[config.mk]
export PLATFORM = ihp-sg13g2
export DESIGN_NAME = addsub_seq_flags
export DESIGN_NICKNAME = d
export VERILOG_FILES = /design/src/rtl/addsub_seq_flags.sv
export SDC_FILE = /design/constraint.sdc
export NUM_CORES = 1
export LEC_CHECK = 0
export BUFFER_PORTS_ARGS = -buffer_cell sg13g2_buf_2
export CAP_MARGIN = 30
export CORE_MARGIN = 30
export CORE_UTILIZATION = 52
export DETAILED_ROUTE_END_ITERATION = 8
export PLACE_DENSITY_LB_ADDON = 0.15
export SYNTH_ARGS = -nofsm -noshare
export SYNTH_HDL_FRONTEND = slang
export SYNTH_SLANG_ARGS = --single-unit
export TNS_END_PERCENT = 50
[constraint.sdc]
create_clock -name clk -period 1.55 [get_ports clk]
set_clock_uncertainty 0.2 [all_clocks]
set_input_delay 0 -clock clk [delete_from_list [all_inputs] [get_ports clk]]
set_output_delay 0 -clock clk [all_outputs]
set_load 0.01 [all_outputs]
[src/rtl/addsub_seq_flags.sv]
// Multi-cycle add/subtract unit with NZCV flags; processes LIMB bits per cycle
// through a registered carry chain behind valid/ready handshakes.
module addsub_seq_flags #(
  parameter int unsigned WIDTH = 32,
  parameter int unsigned LIMB  = 8
) (
  input  logic             clk,
  input  logic             rst_n,
  input  logic             in_valid,
  output logic             in_ready,
  input  logic [WIDTH-1:0] a,
  input  logic [WIDTH-1:0] b,
  input  logic             op,
  input  logic             rev,
  input  logic             use_cin,
  input  logic             c_in,
  output logic             out_valid,
  input  logic             out_ready,
  output logic [WIDTH-1:0] s,
  output logic             n_flag,
  output logic             z_flag,
  output logic             c_flag,
  output logic             v_flag
);

  localparam int unsigned NLIMB = WIDTH / LIMB;
  localparam int unsigned KW    = (NLIMB > 1) ? $clog2(NLIMB) : 1;

  typedef enum logic [1:0] {
    S_IDLE,
    S_CALC,
    S_DONE
  } state_t;

  state_t           r_state;
  state_t           w_state_nxt;
  logic             r_in_ready;
  logic             w_in_ready_nxt;
  logic             r_out_valid;
  logic             w_out_valid_nxt;

  logic [WIDTH-1:0] r_x;
  logic [WIDTH-1:0] r_y;
  logic [WIDTH-1:0] r_s;
  logic             r_cy;
  logic [KW-1:0]    r_k;
  logic             r_z;
  logic             r_c;
  logic             r_v;

  logic             w_accept;
  logic             w_calc;
  logic             w_last;
  logic [WIDTH-1:0] w_x_sel;
  logic [WIDTH-1:0] w_y_sel;
  logic [LIMB:0]    w_sum;
  logic             w_cy_msb;
  logic [WIDTH-1:0] w_s_nxt;

  assign w_accept = in_valid && r_in_ready;
  assign w_calc   = (r_state == S_CALC);
  assign w_last   = w_calc && (r_k == KW'(NLIMB - 1));
  assign w_x_sel  = rev ? b : a;
  assign w_y_sel  = rev ? a : b;

  // One limb of the ripple: the low limb of the shifting operand registers.
  assign w_sum    = {1'b0, r_x[LIMB-1:0]} + {1'b0, r_y[LIMB-1:0]} + {{LIMB{1'b0}}, r_cy};
  assign w_cy_msb = r_x[LIMB-1] ^ r_y[LIMB-1] ^ w_sum[LIMB-1];

  // Result limbs shift in from the top so limb 0 lands at the bottom after NLIMB steps.
  if (NLIMB == 1) begin : g_one_limb
    assign w_s_nxt = w_sum[LIMB-1:0];
  end else begin : g_multi_limb
    assign w_s_nxt = {w_sum[LIMB-1:0], r_s[WIDTH-1:LIMB]};
  end

  always_ff @(posedge clk or negedge rst_n) begin
    if (!rst_n) begin
      r_state     <= S_IDLE;
      r_in_ready  <= 1'b1;
      r_out_valid <= 1'b0;
    end else begin
      r_state     <= w_state_nxt;
      r_in_ready  <= w_in_ready_nxt;
      r_out_valid <= w_out_valid_nxt;
    end
  end

  always_comb begin
    w_state_nxt     = r_state;
    w_in_ready_nxt  = r_in_ready;
    w_out_valid_nxt = r_out_valid;
    case (r_state)
      S_IDLE: begin
        if (w_accept) begin
          w_state_nxt    = S_CALC;
          w_in_ready_nxt = 1'b0;
        end
      end
      S_CALC: begin
        if (w_last) begin
          w_state_nxt     = S_DONE;
          w_out_valid_nxt = 1'b1;
        end
      end
      S_DONE: begin
        if (out_ready) begin
          w_state_nxt     = S_IDLE;
          w_out_valid_nxt = 1'b0;
          w_in_ready_nxt  = 1'b1;
        end
      end
      default: begin
        w_state_nxt     = S_IDLE;
        w_in_ready_nxt  = 1'b1;
        w_out_valid_nxt = 1'b0;
      end
    endcase
  end

  // Datapath: latch operands on accept, then consume one limb per CALC cycle.
  always_ff @(posedge clk or negedge rst_n) begin
    if (!rst_n) begin
      r_x  <= '0;
      r_y  <= '0;
      r_s  <= '0;
      r_cy <= 1'b0;
      r_k  <= '0;
      r_z  <= 1'b0;
      r_c  <= 1'b0;
      r_v  <= 1'b0;
    end else if (w_accept) begin
      r_x  <= w_x_sel;
      r_y  <= op ? ~w_y_sel : w_y_sel;
      r_cy <= use_cin ? c_in : op;
      r_k  <= '0;
      r_z  <= 1'b1;
    end else if (w_calc) begin
      r_x  <= r_x >> LIMB;
      r_y  <= r_y >> LIMB;
      r_cy <= w_sum[LIMB];
      r_k  <= r_k + KW'(1);
      r_s  <= w_s_nxt;
      r_z  <= r_z & (w_sum[LIMB-1:0] == '0);
      if (w_last) begin
        r_c <= w_sum[LIMB];
        r_v <= w_sum[LIMB] ^ w_cy_msb;
      end
    end
  end

  assign in_ready  = r_in_ready;
  assign out_valid = r_out_valid;
  assign s         = r_s;
  assign n_flag    = r_s[WIDTH-1];
  assign z_flag    = r_z;
  assign c_flag    = r_c;
  assign v_flag    = r_v;

endmodule

# After elaboration in Yosys (flattened, before gate mapping)

Index checks and enable logic that the tools add are counted.

Add/subtract/negate cells: 3
Equality and inequality tests: 6
Mux-type cells: 24
Bitwise operators: 8
Reductions and logical operators: 10

Operators with widths:

| operator                                                         | count |
|---|---|
| 32-bit two-way mux                                               | 7 |
| 32-bit inverter                                                  | 1 |
| 3-bit AND reduction                                              | 4 |
| 2-bit two-way mux                                                | 5 |
| 8-bit by 8-bit adder with 9-bit output                           | 1 |
| 9-bit by 1-bit adder with 9-bit output                           | 1 |
| 1-bit two-way mux                                                | 9 |
| 8-bit zero test                                                  | 1 |
| 1-bit one-hot mux with 3 select lines                            | 2 |
| 2-bit one-hot mux with 3 select lines                            | 1 |
| 2-bit == test (second input constant)                            | 2 |
| 2-bit != test (second input constant)                            | 2 |
| 1-bit inverter                                                   | 3 |
| 1-bit XOR                                                        | 3 |
| 2-bit by 1-bit adder with 2-bit output (second input constant)   | 1 |
| 2-bit by 1-bit == test with 1-bit output (second input constant) | 1 |
| 1-bit logical AND                                                | 2 |
| 2-bit zero test                                                  | 1 |
| 2-bit by 1-bit != test with 1-bit output (second input constant) | 1 |
| 2-bit AND reduction                                              | 1 |
| 2-bit nonzero test                                               | 1 |
| 1-bit bitwise AND                                                | 1 |

Register bits: 106
Input port bits: 72
Output and inout port bits: 38

# Longest topological paths before layout

Gate-level depths: netlist of run 1.

Word-level depth: 6
Gate-level depth with buffers: 10

# Least setup slack after synthesis of run 1

No wires, ideal clock.

Path kind: flip-flop to flip-flop
Start: register r_x[3]
End: register r_v (netlist: v_flag)
Library setup time: 0.122 ns
Arrival: 1.200 ns
Data required time: 1.228 ns
Setup slack: 0.028 ns
Stages on the path, launching flop included: 10
Buffers on the path: 2
Period minus slack after synthesis: 1.522 ns
Cells stage by stage: dfrbpq_1 -> buf_8 -> nand2_1 -> a221oi_1 -> a21oi_2 -> or4_2 -> nand3_1 -> buf_4 -> mux2_1 -> mux2_1

Cells in the longest elaborated chain, start to end: 4

RTL lines:

| item                                       | line | source |
|---|---|---|
| start: declaration                         | 42   | `logic [WIDTH-1:0] r_x;` |
| start signal: assignment                   | 133  | `r_x <= w_x_sel;` |
| start signal: assignment                   | 139  | `r_x <= r_x >> LIMB;` |
| 8-bit by 8-bit adder with 9-bit output (*) | 67   | `assign w_sum = {1'b0, r_x[LIMB-1:0]} + {1'b0, r_y[LIMB-1:0]} + {{LIMB{1'b0}}, r_cy};` |
| 9-bit by 1-bit adder with 9-bit output (*) | 67   |  |
| 1-bit XOR                                  | 68   | `assign w_cy_msb = r_x[LIMB-1] ^ r_y[LIMB-1] ^ w_sum[LIMB-1];` |
| 1-bit XOR (*)                              | 147  | `r_v <= w_sum[LIMB] ^ w_cy_msb;` |
| end signal: assignment                     | 147  |  |
| end: declaration                           | 49   | `logic r_v;` |

Every way passes the cells marked *; elsewhere a longest branch is shown, timed or not.
A chain may end at the register's enable or synchronous reset.

# Worst setup path after layout of run 1

Start: register r_cy
End: register r_c (netlist: c_flag)

Cells in the longest elaborated chain, start to end: 1

RTL lines:

| item                                   | line | source |
|---|---|---|
| start: declaration                     | 45   | `logic r_cy;` |
| start signal: assignment               | 135  | `r_cy <= use_cin ? c_in : op;` |
| start signal: assignment               | 141  | `r_cy <= w_sum[LIMB];` |
| 9-bit by 1-bit adder with 9-bit output | 67   |  |
| end signal: assignment                 | 146  | `r_c <= w_sum[LIMB];` |
| end: declaration                       | 48   | `logic r_c;` |

Every way passes these cells.

==> impl.org, run 1 <==
** Routing
- Total wire length :: 24.77 mm
- The detailed router finished its first iteration with 310 violations.
- After detailed routing, the average wire length per cell comes to 27.43 um.
- Vias per cell :: 6.018
- Before antenna repair, the detailed router went through 4 iterations.
- For this run, design rule violations remaining after detail routing come to 0.
- Detailed routing inserted a total of 5,434 vias.
- Length of routed Metal4 wiring :: 527 um
- Once detail routing completed, the nets flagged for antenna violations numbered 0.
- Metal2 wire length :: 13.99 mm
- After detailed routing, the Metal3 layer carries 10.25 mm of wire.

** Synthesis
- Summed over its instances, the top area cell type makes up 47.25% of the synthesized netlist area.
- The mapped netlist covers 10,990 um^2.
- Mapped Avg Cell Area :: 17.96 um^2
- The number of nets handed over by synthesis was 684.
- After technology mapping, the gate count stands at 612.
- By area the synthesized netlist is led by dfrbpq_1, mux2_1, xnor2_1.
- Counting flops and latches in the post-synthesis netlist gives 106.
- Top cells by count, synth :: mux2_1, dfrbpq_1, o21ai_1
- dfrbpq_1 takes more of the synthesized area than any other cell.
- Number of different library cells in the post-synthesis netlist :: 32
- Yosys warning count :: 1
- Most numerous cell in the Yosys netlist :: mux2_1
- Synth Flop Type :: dfrbpq_1
- Seq/Total Area, Yosys :: 47.25%

** Timing
- For this run, the top clock speed supported by timing is 0.6693 GHz.
- The hold violation count in the final report came to 0.
- Minimum setup slack in the final design :: 0.05596 ns
- Minimum clock period after layout :: 1.494 ns
- The number of max-fanout violations in the final report was 1.
- RSZ-0062 raised after global routing :: true
- Setup violations remaining at the end of the flow were counted as 0.
- In this run the tightest slew margin relative to its limit is 88.00%.
- Worst Hold Slack :: 0.04914 ns
- For the pin with the worst max-slew slack, the measured transition is 0.3009 ns.
- The count of final max-slew check failures came to 0.
- Fin Setup TNS :: 0 ns
- The final critical path takes up 96.39% of the cycle.

** Placed design
- After detailed placement, the design holds a cell count of 772.
- OpenSTA, run right after detailed placement, puts the worst setup slack at 0.04206 ns.
- The wire-length estimate of the detail-placed layout is 18.51 mm.
- Placer's final routability congestion estimate :: 0.5893
- The count of buffers added on input and output ports is 109.
- In this run the cell area measured after placement is 12,310 um^2.

** Clock network
- TritonCTS Buffers :: 17
- Clock insertion delay at the later pin of the skew report :: 0.30 ns
- Clock Pin Slew Worst Setup and Hold Paths :: 0.03 ns
- Clock Tree Buf Depth :: 2
- The clock net in this run drives a total of 106 sinks.
- CTS built an H-tree with a depth of 4.
- Cell chosen for the clock root :: buf_8
- Clock tree from TritonCTS :: built

** Final layout
- The finished layout holds 903 standard cells, fillers aside.
- The net count of the finished layout is 971.
- Ratio of cells with drive above 1 in the final layout :: 18.49%
- In the final layout, the multi-input gates occupy 5160 um^2.
- FILL cells :: 902
- The finished cells cover 14,830 um^2.
- Storage cell area :: 5204 um^2
- Relative to the synthesized area, the layout overhead comes to 34.90%.
- Antenna diode instance count :: 0

** Setup path
- Arrival time at the worst endpoint :: 1.47 ns
- STA classifies the critical path startpoint as a flop.
- The most numerous cell type found on the critical path is o21ai_1.
- Delay of the slowest cell on the worst path :: 0.20 ns
- STA classifies the critical path endpoint as a flop.
- STA puts the critical path data required time at 1.53 ns.
- By startpoint and endpoint, the worst setup path is classified as flop to flop.
- R2R setup slack :: 0.06 ns
- The slowest stage of the critical path is the dfrbpq_2 cell.
- CP cell instances :: o21ai_1 > a21oi_2 > nor2b_2 > or4_2 > nand3_1 > buf_2 > o21ai_1 > o21ai_1
- Maximum fanout along the worst path :: 6
- Number of cell instances on the worst register-to-register path :: 8

** Global routing
- Global routing used 7.786% of the available tracks.
- The first global-routing pass estimated 37.85 mm of wire.
- After global routing the overflow that remains totals 0.
- Maximum number of pins on one net before global-route repair :: 17
- The initial antenna violation count came to 0.
- The via count of the first global-routing pass was 5,447.

** Floorplan
- Number of core rows :: 38
- The floorplan step set the die height to 205.4 um.
- Initial core utilization :: 52.79%
- In this run the standard cell core region covers 20,820 um^2.
- Die outline width :: 205.4 um
- The die covers 42,190 um^2.
- Across the placement rows, the number of tap cells is 0.
- Number of placed I/O pins :: 110

** Run status
- The final reports fail on max-fanout violations.
- Run status :: finished with violations

** Power
- Worst IR drop on VDD :: 7889 uV
- P_leak :: 510.6 nW
- Dividing total power by cell area gives a power density of 826.2 nW/um^2.

** Flow run
- Maximum capacitance violations :: 0

** Worst hold path
- The min-delay analysis places its worst path in the category input pin to flop.
- The worst hold path passes through 6 cells.
==> metrics by stage <==
stage	power (mW)	util [%]
after detailed placement	9.703	59.10
after CTS	12.25	70.93
after floorplan	8.518	-
after global placement	9.598	59.10
final	12.25	71.21
after global routing	12.89	71.21
==> sequential cells by signal (all words and copies together), names as in the netlist <==
register   count
c_flag         1
in_ready       1
out_valid      1
r_cy           1
r_k            2
r_state        2
r_x           32
r_y           32
s             32
v_flag         1
z_flag         1
==> final timing paths <==
kind,from,end
max reg2reg,r_cy$_DFFE_PN0P_,c_flag$_DFFE_PN0P_
min in group asynchronous,rst_n,r_y[20]$_DFFE_PN0P_
max,r_cy$_DFFE_PN0P_,c_flag$_DFFE_PN0P_
min reg2reg,s[26]$_DFFE_PN0P_,s[26]$_DFFE_PN0P_
min,rev,r_y[30]$_DFFE_PN0P_
max in group asynchronous,rst_n,r_x[17]$_DFFE_PN0P_
==> logic make-up (layout without fill, tap and decap cells) <==
| family | count (synthesis) | in the layout | share of synthesized area (%) |
|---|---|---|---|
| AO/OA/AOI/OAI | 135 | 135 | 12.14 |
| XOR/XNOR | 50 | 50 | 6.603 |
| flip-flops | 106 | 106 | 47.25 |
| AND/OR/NAND/NOR | 135 | 135 | 10.32 |
| multiplexers | 108 | 108 | 17.85 |
| buffers and inverters | 78 | 369 | 5.844 |
==> where the power goes <==
part / total [mW] / internal, mW / switching [mW]
registers: 5.95 / 5.42 / 0.534
clock network: 2.34 / 1.56 / 0.784
logic: 3.96 / 2.05 / 1.91
total: 12.3 / 9.03 / 3.22
==> timing repair <==
item,CTS,global route
hold buffers,103,0
setup endpoints to repair,0,6
gates resized for setup,0,11
hold endpoints to repair,83,0
setup buffers,0,5
==> placed cells by master (no fill, tap or decap), drive strengths merged <==
master and count:
dfrbpq 106, o21ai 54, mux2 108, and3 2, nor3 4, xor2 12, or3 1, nor2 32
nand4 3, or2 2, inv 32, xnor2 38, a21oi 49, buf 234, nor2b 3, a221oi 10
dlygate4sd3 103, nand2b 9, or4 4, nand2 46, and2 25, nand3 3, a22oi 19, nand3b 1
a21o 3
==> worst max-delay path, delay by kind of cell (launching register included) <==
kind | cells | cell delay (ns)
AO/OA/AOI/OAI | 4 | 0.45
flip-flops | 1 | 0.20
AND/OR/NAND/NOR | 3 | 0.40
buffers and inverters | 1 | 0.13
==> routing by layer <==
| metal | track usage, % | vias up | share of wire (%) |
|---|---|---|---|
| Metal5 | 0 | - | 0 |
| Metal4 | 0 | 0 | 2.1 |
| Metal3 | 11.47 | 123 | 41 |
| Metal2 | 20.65 | 2531 | 56 |
| Metal1 | - | 2780 | - |
==> area by class of cell <==
| class | count | area share, % |
|---|---|---|
| Timing Repair Buffer | 320 | 23.84 |
| Clock buffer | 17 | 5.054 |
| Sequential cell | 106 | 35.10 |
| Inverter | 26 | 0.9912 |
| Clock inverter | 6 | 0.2203 |
| Multi-Input combinational cell | 428 | 34.80 |
(Power assumes the default switching activity.)
==> inputs of run 2 (changes only) <==
Settings changed: RECOVER_POWER set to 100.
==> run 2 against run 1 <==
The flow still finishes with violations (max-fanout violations); non-clock buffer count unchanged; largest power group unchanged; hold slack better by 0.0026 ns; power down 1.2%; worst setup slack got worse by 0.00053 ns; combinational power decreased by 3%.
==> impl.org, run 2 (synthesis results as in run 1) <==
** Power
- The power per cell area was 822.1 nW/um^2 (-0.50%).
- Worst IR drop on VDD :: 8163 uV (+3.5%)
- Post-layout power :: 12.10 mW (-1.2%)
- The leakage power summed over all cells is 511.3 nW (+0.12%).

** Setup path
- Maximum fanout along the worst path :: 6 (unchanged)
- Arrival time at the worst endpoint :: 1.47 ns (about the same)
- The worst register-to-register path ends at c_flag$_DFFE_PN0P_.
- STA classifies the critical path startpoint as a flop.
- The worst setup path is of the flop to flop kind.
- The slack of the worst reg-to-reg path was 0.06 ns (about the same).
- The worst register-to-register path begins at r_cy$_DFFE_PN0P_.
- Worst endpoint required time :: 1.53 ns (about the same)
- The worst setup path is captured at a flop.
- Number of cell instances on the worst register-to-register path :: 8 (unchanged)

** Timing
- The total setup violations reported at the end of the flow was 0 (unchanged).
- Max-slew violation count :: 0 (unchanged)
- Highest attainable clock frequency :: 0.6691 GHz (about the same)
- RSZ-0062 raised after global routing :: true
- Period utilization :: 96.42% (about the same)
- The sum of negative setup slack was 0 ns (unchanged).
- Minimum clock period after layout :: 1.495 ns (+0.0005310 ns)
- The actual slew at the worst max-slew pin was 0.2913 ns (-0.009576 ns).
- The hold violation count in the final report came to 0 (unchanged).
- The max-slew headroom at the worst pin came to 88.38% (+0.38 points).
- Number of max-fanout violations in the final report :: 1 (unchanged)

** Worst hold path
- The tightest min-delay check is of the input pin to flop type.
- For hold timing, the worst endpoint is r_y[30]$_DFFE_PN0P_.
- Min-delay src :: rev
- The hold-critical path depth was 6 (unchanged).

** Final layout
- Cell area after layout :: 14,720 um^2 (-0.72%)
- The final net count came to 971 (unchanged).
- The layout filler cell count came to 924 (+2.4%).
- The ratio of cells with drive above 1 in the final layout was 12.96% (-5.5 points).
- In the layout the commonest cells are buf_1, mux2_1, dlygate4sd3_1.
- From synthesis to final layout, the design area changed by 33.92%.
- Leaving out fill and tap cells, the most frequent cell in the layout is buf_1.
- The core occupancy in the finished layout came to 70.70% (-0.51 points).
- The diode insertion count for antenna repair is 0 (unchanged).

** Global routing
- The initial antenna violation count is 0 (unchanged).
- Via count of the first global-routing pass :: 5,447 (unchanged)
- The global-route wire length before repair came to 37.85 mm (unchanged).
- The maximum number of pins on one net before global-route repair is 17 (unchanged).
- Total GRT Usage :: 7.786% (unchanged)
- The remaining global-route overflow came to 0 (unchanged).

** Routing
- Remaining design rule violation count :: 0 (unchanged)
- Final routed wire length divided by cell count :: 27.32 um (-0.41%)
- Total wire length :: 24.67 mm (-0.41%)
- The via count of the routed design was 5,405 (-0.53%).
- Routed Antenna Nets :: 0 (unchanged)
- Initial DRT Pass Iterations :: 5 (+1)
- The via-per-instance ratio was 5.986 (-0.53%).
- The number of DRC violations after detailed-routing iteration 0 is 310 (unchanged).

** Floorplan
- Number of placed I/O pins :: 110 (unchanged)
- Number of core rows :: 38 (unchanged)
- Initial core utilization :: 52.79% (unchanged)
- Tap cell count :: 0 (unchanged)
- The die height was 205.4 um (unchanged).
- Die outline width :: 205.4 um (unchanged)
- Core Footprint :: 20,820 um^2 (unchanged)
- The die area is 42,190 um^2 (unchanged).

** Clock network
- Clock tree from TritonCTS :: built
- The number of buffers between clock root and the deepest sink came to 2 (unchanged).
- TritonCTS Buffers :: 17 (unchanged)
- The insertion delay of the later-clocked pin in the worst-skew pair is 0.30 ns (about the same).
- Cell chosen for the clock root :: buf_8
- The clock sink total was 106 (unchanged).
- Number of levels the H-tree was split into :: 4 (unchanged)
- Clock Pin Slew Worst Setup and Hold Paths :: 0.03 ns (about the same)

** Placed design
- Placer's final routability congestion estimate :: 0.5893 (unchanged)
- Number of port buffers :: 109 (unchanged)
- The detailed placement HPWL came to 18.51 mm (unchanged).
- Placed instance area :: 12,310 um^2 (unchanged)

** Run status
- The final reports fail on max-fanout violations.
- Run status :: finished with violations

** Flow run
- The max-cap violation count is 0 (unchanged).
==> run 2: where the power goes <==
part	switching (mW)	total (mW)	internal, mW
clock	0.780	2.34	1.56
combinational	1.90	3.83	1.93
sequential	0.521	5.94	5.42
total	3.20	12.1	8.90
==> run 2: worst max path at each step <==
| stage | start | endpoint | slack (ns) |
|---|---|---|---|
| 3_5_place_dp | r_x[3]$_DFFE_PN0P_ | v_flag$_DFFE_PN0P_ | 0.04 |
| 3_3_place_gp | r_x[3]$_DFFE_PN0P_ | v_flag$_DFFE_PN0P_ | 0.08 |
| 2_1_floorplan | r_x[3]$_DFFE_PN0P_ | v_flag$_DFFE_PN0P_ | 0.03 |
| 5_1_grt | r_cy$_DFFE_PN0P_ | c_flag$_DFFE_PN0P_ | -0.03 |
| 4_1_cts | r_y[4]$_DFFE_PN0P_ | c_flag$_DFFE_PN0P_ | 0.03 |
| 6_report | r_cy$_DFFE_PN0P_ | c_flag$_DFFE_PN0P_ | 0.06 |
==> run 2: worst max-delay path, cell delays in order (launching register included) <==
cell      delay (ns)
dfrbpq_2        0.20
o21ai_1         0.15
a21oi_2         0.12
nor2b_2         0.11
or4_2           0.13
nand3_1         0.16
buf_2           0.13
o21ai_1         0.10
o21ai_1         0.07
==> run 2: repair_timing <==
item | in CTS | in global routing
endpoints found under the hold margin | 83 | 0
resized for setup | 0 | 11
endpoints found under the setup margin | 0 | 6
hold buffers | 103 | 0
setup buffers | 0 | 5
==> run 2: final cells by class <==
type	instances	area [um^2]	share of cell area [%]
clock buffer	17	749.3	5.091
inverter	26	147.0	0.9984
sequential	106	5204	35.35
clock inverter	6	32.66	0.2219
multi-input combinational	428	5160	35.05
timing repair buffer	320	3427	23.28
==> run 2: through the flow <==
| stage | hold WS [ns] | cells | worst slack, ns |
|---|---|---|---|
| 4_1_cts | 0.03282 | 898 | 0.03092 |
| 2_1_floorplan | -0.1030 | 612 | 0.02794 |
| 5_1_grt | 0.07528 | 903 | -0.02596 |
| 6_report | 0.05176 | 903 | 0.05543 |
| 3_5_place_dp | 0.01733 | 772 | 0.04206 |
| 3_3_place_gp | 0.01210 | 772 | 0.07833 |
==> run 2: routing by layer <==
layer	GRT usage, %	up-vias	wire length [um]
Metal1	-	2778	-
Metal2	20.65	2507	13770
Metal3	11.47	120	10170
Metal4	0	0	729
Metal5	0	-	0
==> inputs of run 3 (changes only) <==
Settings changed: PLACE_DENSITY set to 0.84, PLACE_DENSITY_LB_ADDON 0.15 to unset, SLEW_MARGIN set to 10.
==> run 3 against run 2 <==
The run still ends with max-fanout violations unresolved; sequential power is essentially flat; worst setup slack lost 0.055 ns; cell count is 0.55% higher; die area is the same; clock-buffer cell count unchanged; hold slack got worse by 0.012 ns.
==> impl.org, run 3 (synthesis results as in run 1) <==
** Clock network
- The insertion delay of the later-clocked pin in the worst-skew pair is 0.30 ns (about the same).
- The clock transition time at the flip-flop clock pins of the worst setup and hold paths is 0.03 ns (about the same).
- TritonCTS built the clock tree.
- Clock Tree Buf Depth :: 2 (unchanged)
- The clock sink total was 106 (unchanged).
- The number of CTS-inserted buffers came to 17 (unchanged).
- Number of levels the H-tree was split into :: 4 (unchanged)
- Cell chosen for the clock root :: buf_8

** Timing
- The minimum period implied by the final worst setup slack was 1.549 ns (+0.05453 ns).
- Final Hold Fails :: 0 (unchanged)
- Setup repair after global routing could not meet its margin everywhere.
- The top achievable clock speed was 0.6455 GHz (-3.5%).
- The number of max-fanout violations in the final report came to 1 (unchanged).
- Worst Tran Pin Value :: 0.2488 ns (-0.04250 ns)
- The count of final max-slew check failures is 0 (unchanged).
- The worst-case hold slack was 0.03989 ns (-0.01187 ns).
- The total setup violations reported at the end of the flow is 0 (unchanged).
- Period utilization :: 99.94% (+3.5 points)
- The max-slew headroom at the worst pin was 90.08% (+1.7 points).

** Power
- P_leak :: 521.3 nW (+2.0%)
- Power Density :: 837.3 nW/um^2 (+1.8%)
- Worst IR drop on VDD :: 20,900 uV (+160%)

** Final layout
- Ratio of cells with drive above 1 in the final layout :: 13.11% (+0.15 points)
- The post-layout instance count excluding filler cells was 908 (+0.55%).
- The core occupancy in the finished layout is 70.99% (+0.30 points).
- The final design instance area without fill is 14,780 um^2 (+0.42%).
- The layout filler cell count was 852 (-7.8%).
- Area growth from synthesis to final layout :: 34.48%
- Antenna diode instance count :: 0 (unchanged)
- Post-layout net count :: 976 (+0.51%)
- The library cell used most frequently in the layout, excluding fill and tap cells, is buf_1.
- The library cells used most frequently in the layout, excluding fill and tap cells, are buf_1, mux2_1, dlygate4sd3_1.

** Global routing
- The maximum number of pins on one net before global-route repair was 17 (unchanged).
- The via count of the first global-routing pass was 5,575 (+2.3%).
- The global-route wire length before repair came to 41.70 mm (+10%).
- The total routing resource utilization after global routing came to 8.771% (+0.98 points).
- The remaining global-route overflow was 0 (unchanged).
- The initial antenna violation count was 0 (unchanged).

** Floorplan
- Die outline width :: 205.4 um (unchanged)
- The die height was 205.4 um (unchanged).
- Core Footprint :: 20,820 um^2 (unchanged)
- Number of core rows :: 38 (unchanged)
- Number of placed I/O pins :: 110 (unchanged)
- The number of tap cells inserted came to 0 (unchanged).
- The die area is 42,190 um^2 (unchanged).
- The effective utilization at floorplan came to 52.79% (unchanged).

** Routing
- Final routed wire length divided by cell count :: 30.80 um (+13%)
- Total vias in the final route :: 5,801 (+7.3%)
- The final routed wirelength across all metal layers came to 27.96 mm (+13%).
- The post-route DRC violation count was 0 (unchanged).
- The number of nets still failing antenna checks after routing is 0 (unchanged).
- The number of DRC violations after detailed-routing iteration 0 came to 433 (+40%).
- The via-per-instance ratio was 6.389 (+6.7%).
- Initial DRT Pass Iterations :: 4 (-1)

** Setup path
- Cell with the most instances on the worst path :: mux2_1
- Arrival time at the worst endpoint :: 1.52 ns (+0.05 ns)
- Maximum fanout along the worst path :: 5 (-1)
- The critical path's largest stage delay is 0.26 ns (+0.06 ns).
- Worst endpoint required time :: 1.52 ns (about the same)
- Critical Path Source :: r_x[3]$_DFFE_PN0P_
- Class of the most critical setup path :: flop to flop
- The worst register-to-register path begins at r_x[3]$_DFFE_PN0P_.
- STA classifies the critical path startpoint as a flop.
- CP cell instances :: nand2_2 > a221oi_1 > a21oi_2 > or4_2 > nand3_1 > buf_4 > mux2_1 > mux2_1
- Worst Setup End Kind :: flop
- The slowest stage of the critical path belongs to the cell or4_2.

** Worst hold path
- Min-delay src :: rev
- Hold WC Path Type :: input pin to flop

** Placed design
- The number of cells after detailed placement was 763 (-1.2%).
- The number of buffers added on ports was 109 (unchanged).
- Placer's final routability congestion estimate :: 0.6053 (+2.7%)
- The detailed placement HPWL came to 19.12 mm (+3.3%).
- Placed instance area :: 12,250 um^2 (-0.41%)

** Run status
- Run status :: finished with violations
- The checks that failed: max-fanout violations.

** Flow run
- The max-cap violation count was 0 (unchanged).
-- run 3: power by group --
group / internal, mW / switching (mW)
Clock: 1.56 / 0.783
Combinational: 2.00 / 2.07
Sequential: 5.42 / 0.549
-- run 3: worst paths after layout --
kind | cells past startpoint | slack, ns | endpoint
setup / recovery | 8 | 0.0009 | v_flag$_DFFE_PN0P_
hold / removal | 5 | 0.04 | r_y[22]$_DFFE_PN0P_
hold reg to reg | 2 | 0.08 | c_flag$_DFFE_PN0P_
setup reg to reg | 8 | 0.0009 | v_flag$_DFFE_PN0P_
max in group asynchronous | 4 | 0.42 | r_y[3]$_DFFE_PN0P_
min in group asynchronous | 3 | 0.39 | r_x[20]$_DFFE_PN0P_
-- run 3: layout make-up --
cell class                 count  area (um^2)  area share, %
inverter                      26        150.6          1.019
multi-input combinational    428         5166          34.95
timing repair buffer         325         3475          23.51
sequential                   106         5209          35.24
clock buffer                  17        749.3          5.069
clock inverter                 6        32.66         0.2209
-- run 3: per-stage QoR --
| stage | TNS [ns] | setup slack, ns | total power, mW |
|---|---|---|---|
| 2_1_floorplan | 0 | 0.02794 | 8.518 |
| 3_3_place_gp | 0 | 0.05069 | 9.562 |
| 3_5_place_dp | -0.06755 | -0.02847 | 9.752 |
| 4_1_cts | 0 | 0.01311 | 12.36 |
| 5_1_grt | -0.5344 | -0.08040 | 12.98 |
| 6_report | 0 | 0.0009066 | 12.38 |
-- run 3: critical path, delay by kind of cell (launching register included) --
kind / cells / cell delay (ns)
buffers and inverters: 1 / 0.10
flip-flops: 1 / 0.21
multiplexers: 2 / 0.27
AND/OR/NAND/NOR: 3 / 0.37
AO/OA/AOI/OAI: 2 / 0.27
-- run 3: repair_timing --
| item | CTS | global route |
|---|---|---|
| gates resized for setup | 4 | 14 |
| setup buffers | 4 | 14 |
| hold buffers | 104 | 0 |
| setup endpoints to repair | 3 | 9 |
| endpoints found under the hold margin | 94 | 0 |
| pin swaps | 5 | 13 |
-- run 3: layer usage --
layer / wire length [um] / track usage, % / vias up / share of wire (%)
Metal3: 10690 / 11.77 / 280 / 38
Metal5: 31 / 0 / - / 0.11
Metal4: 1809 / 0.5128 / 2 / 6.5
Metal1: - / - / 2797 / -
Metal2: 15440 / 24.22 / 2722 / 55
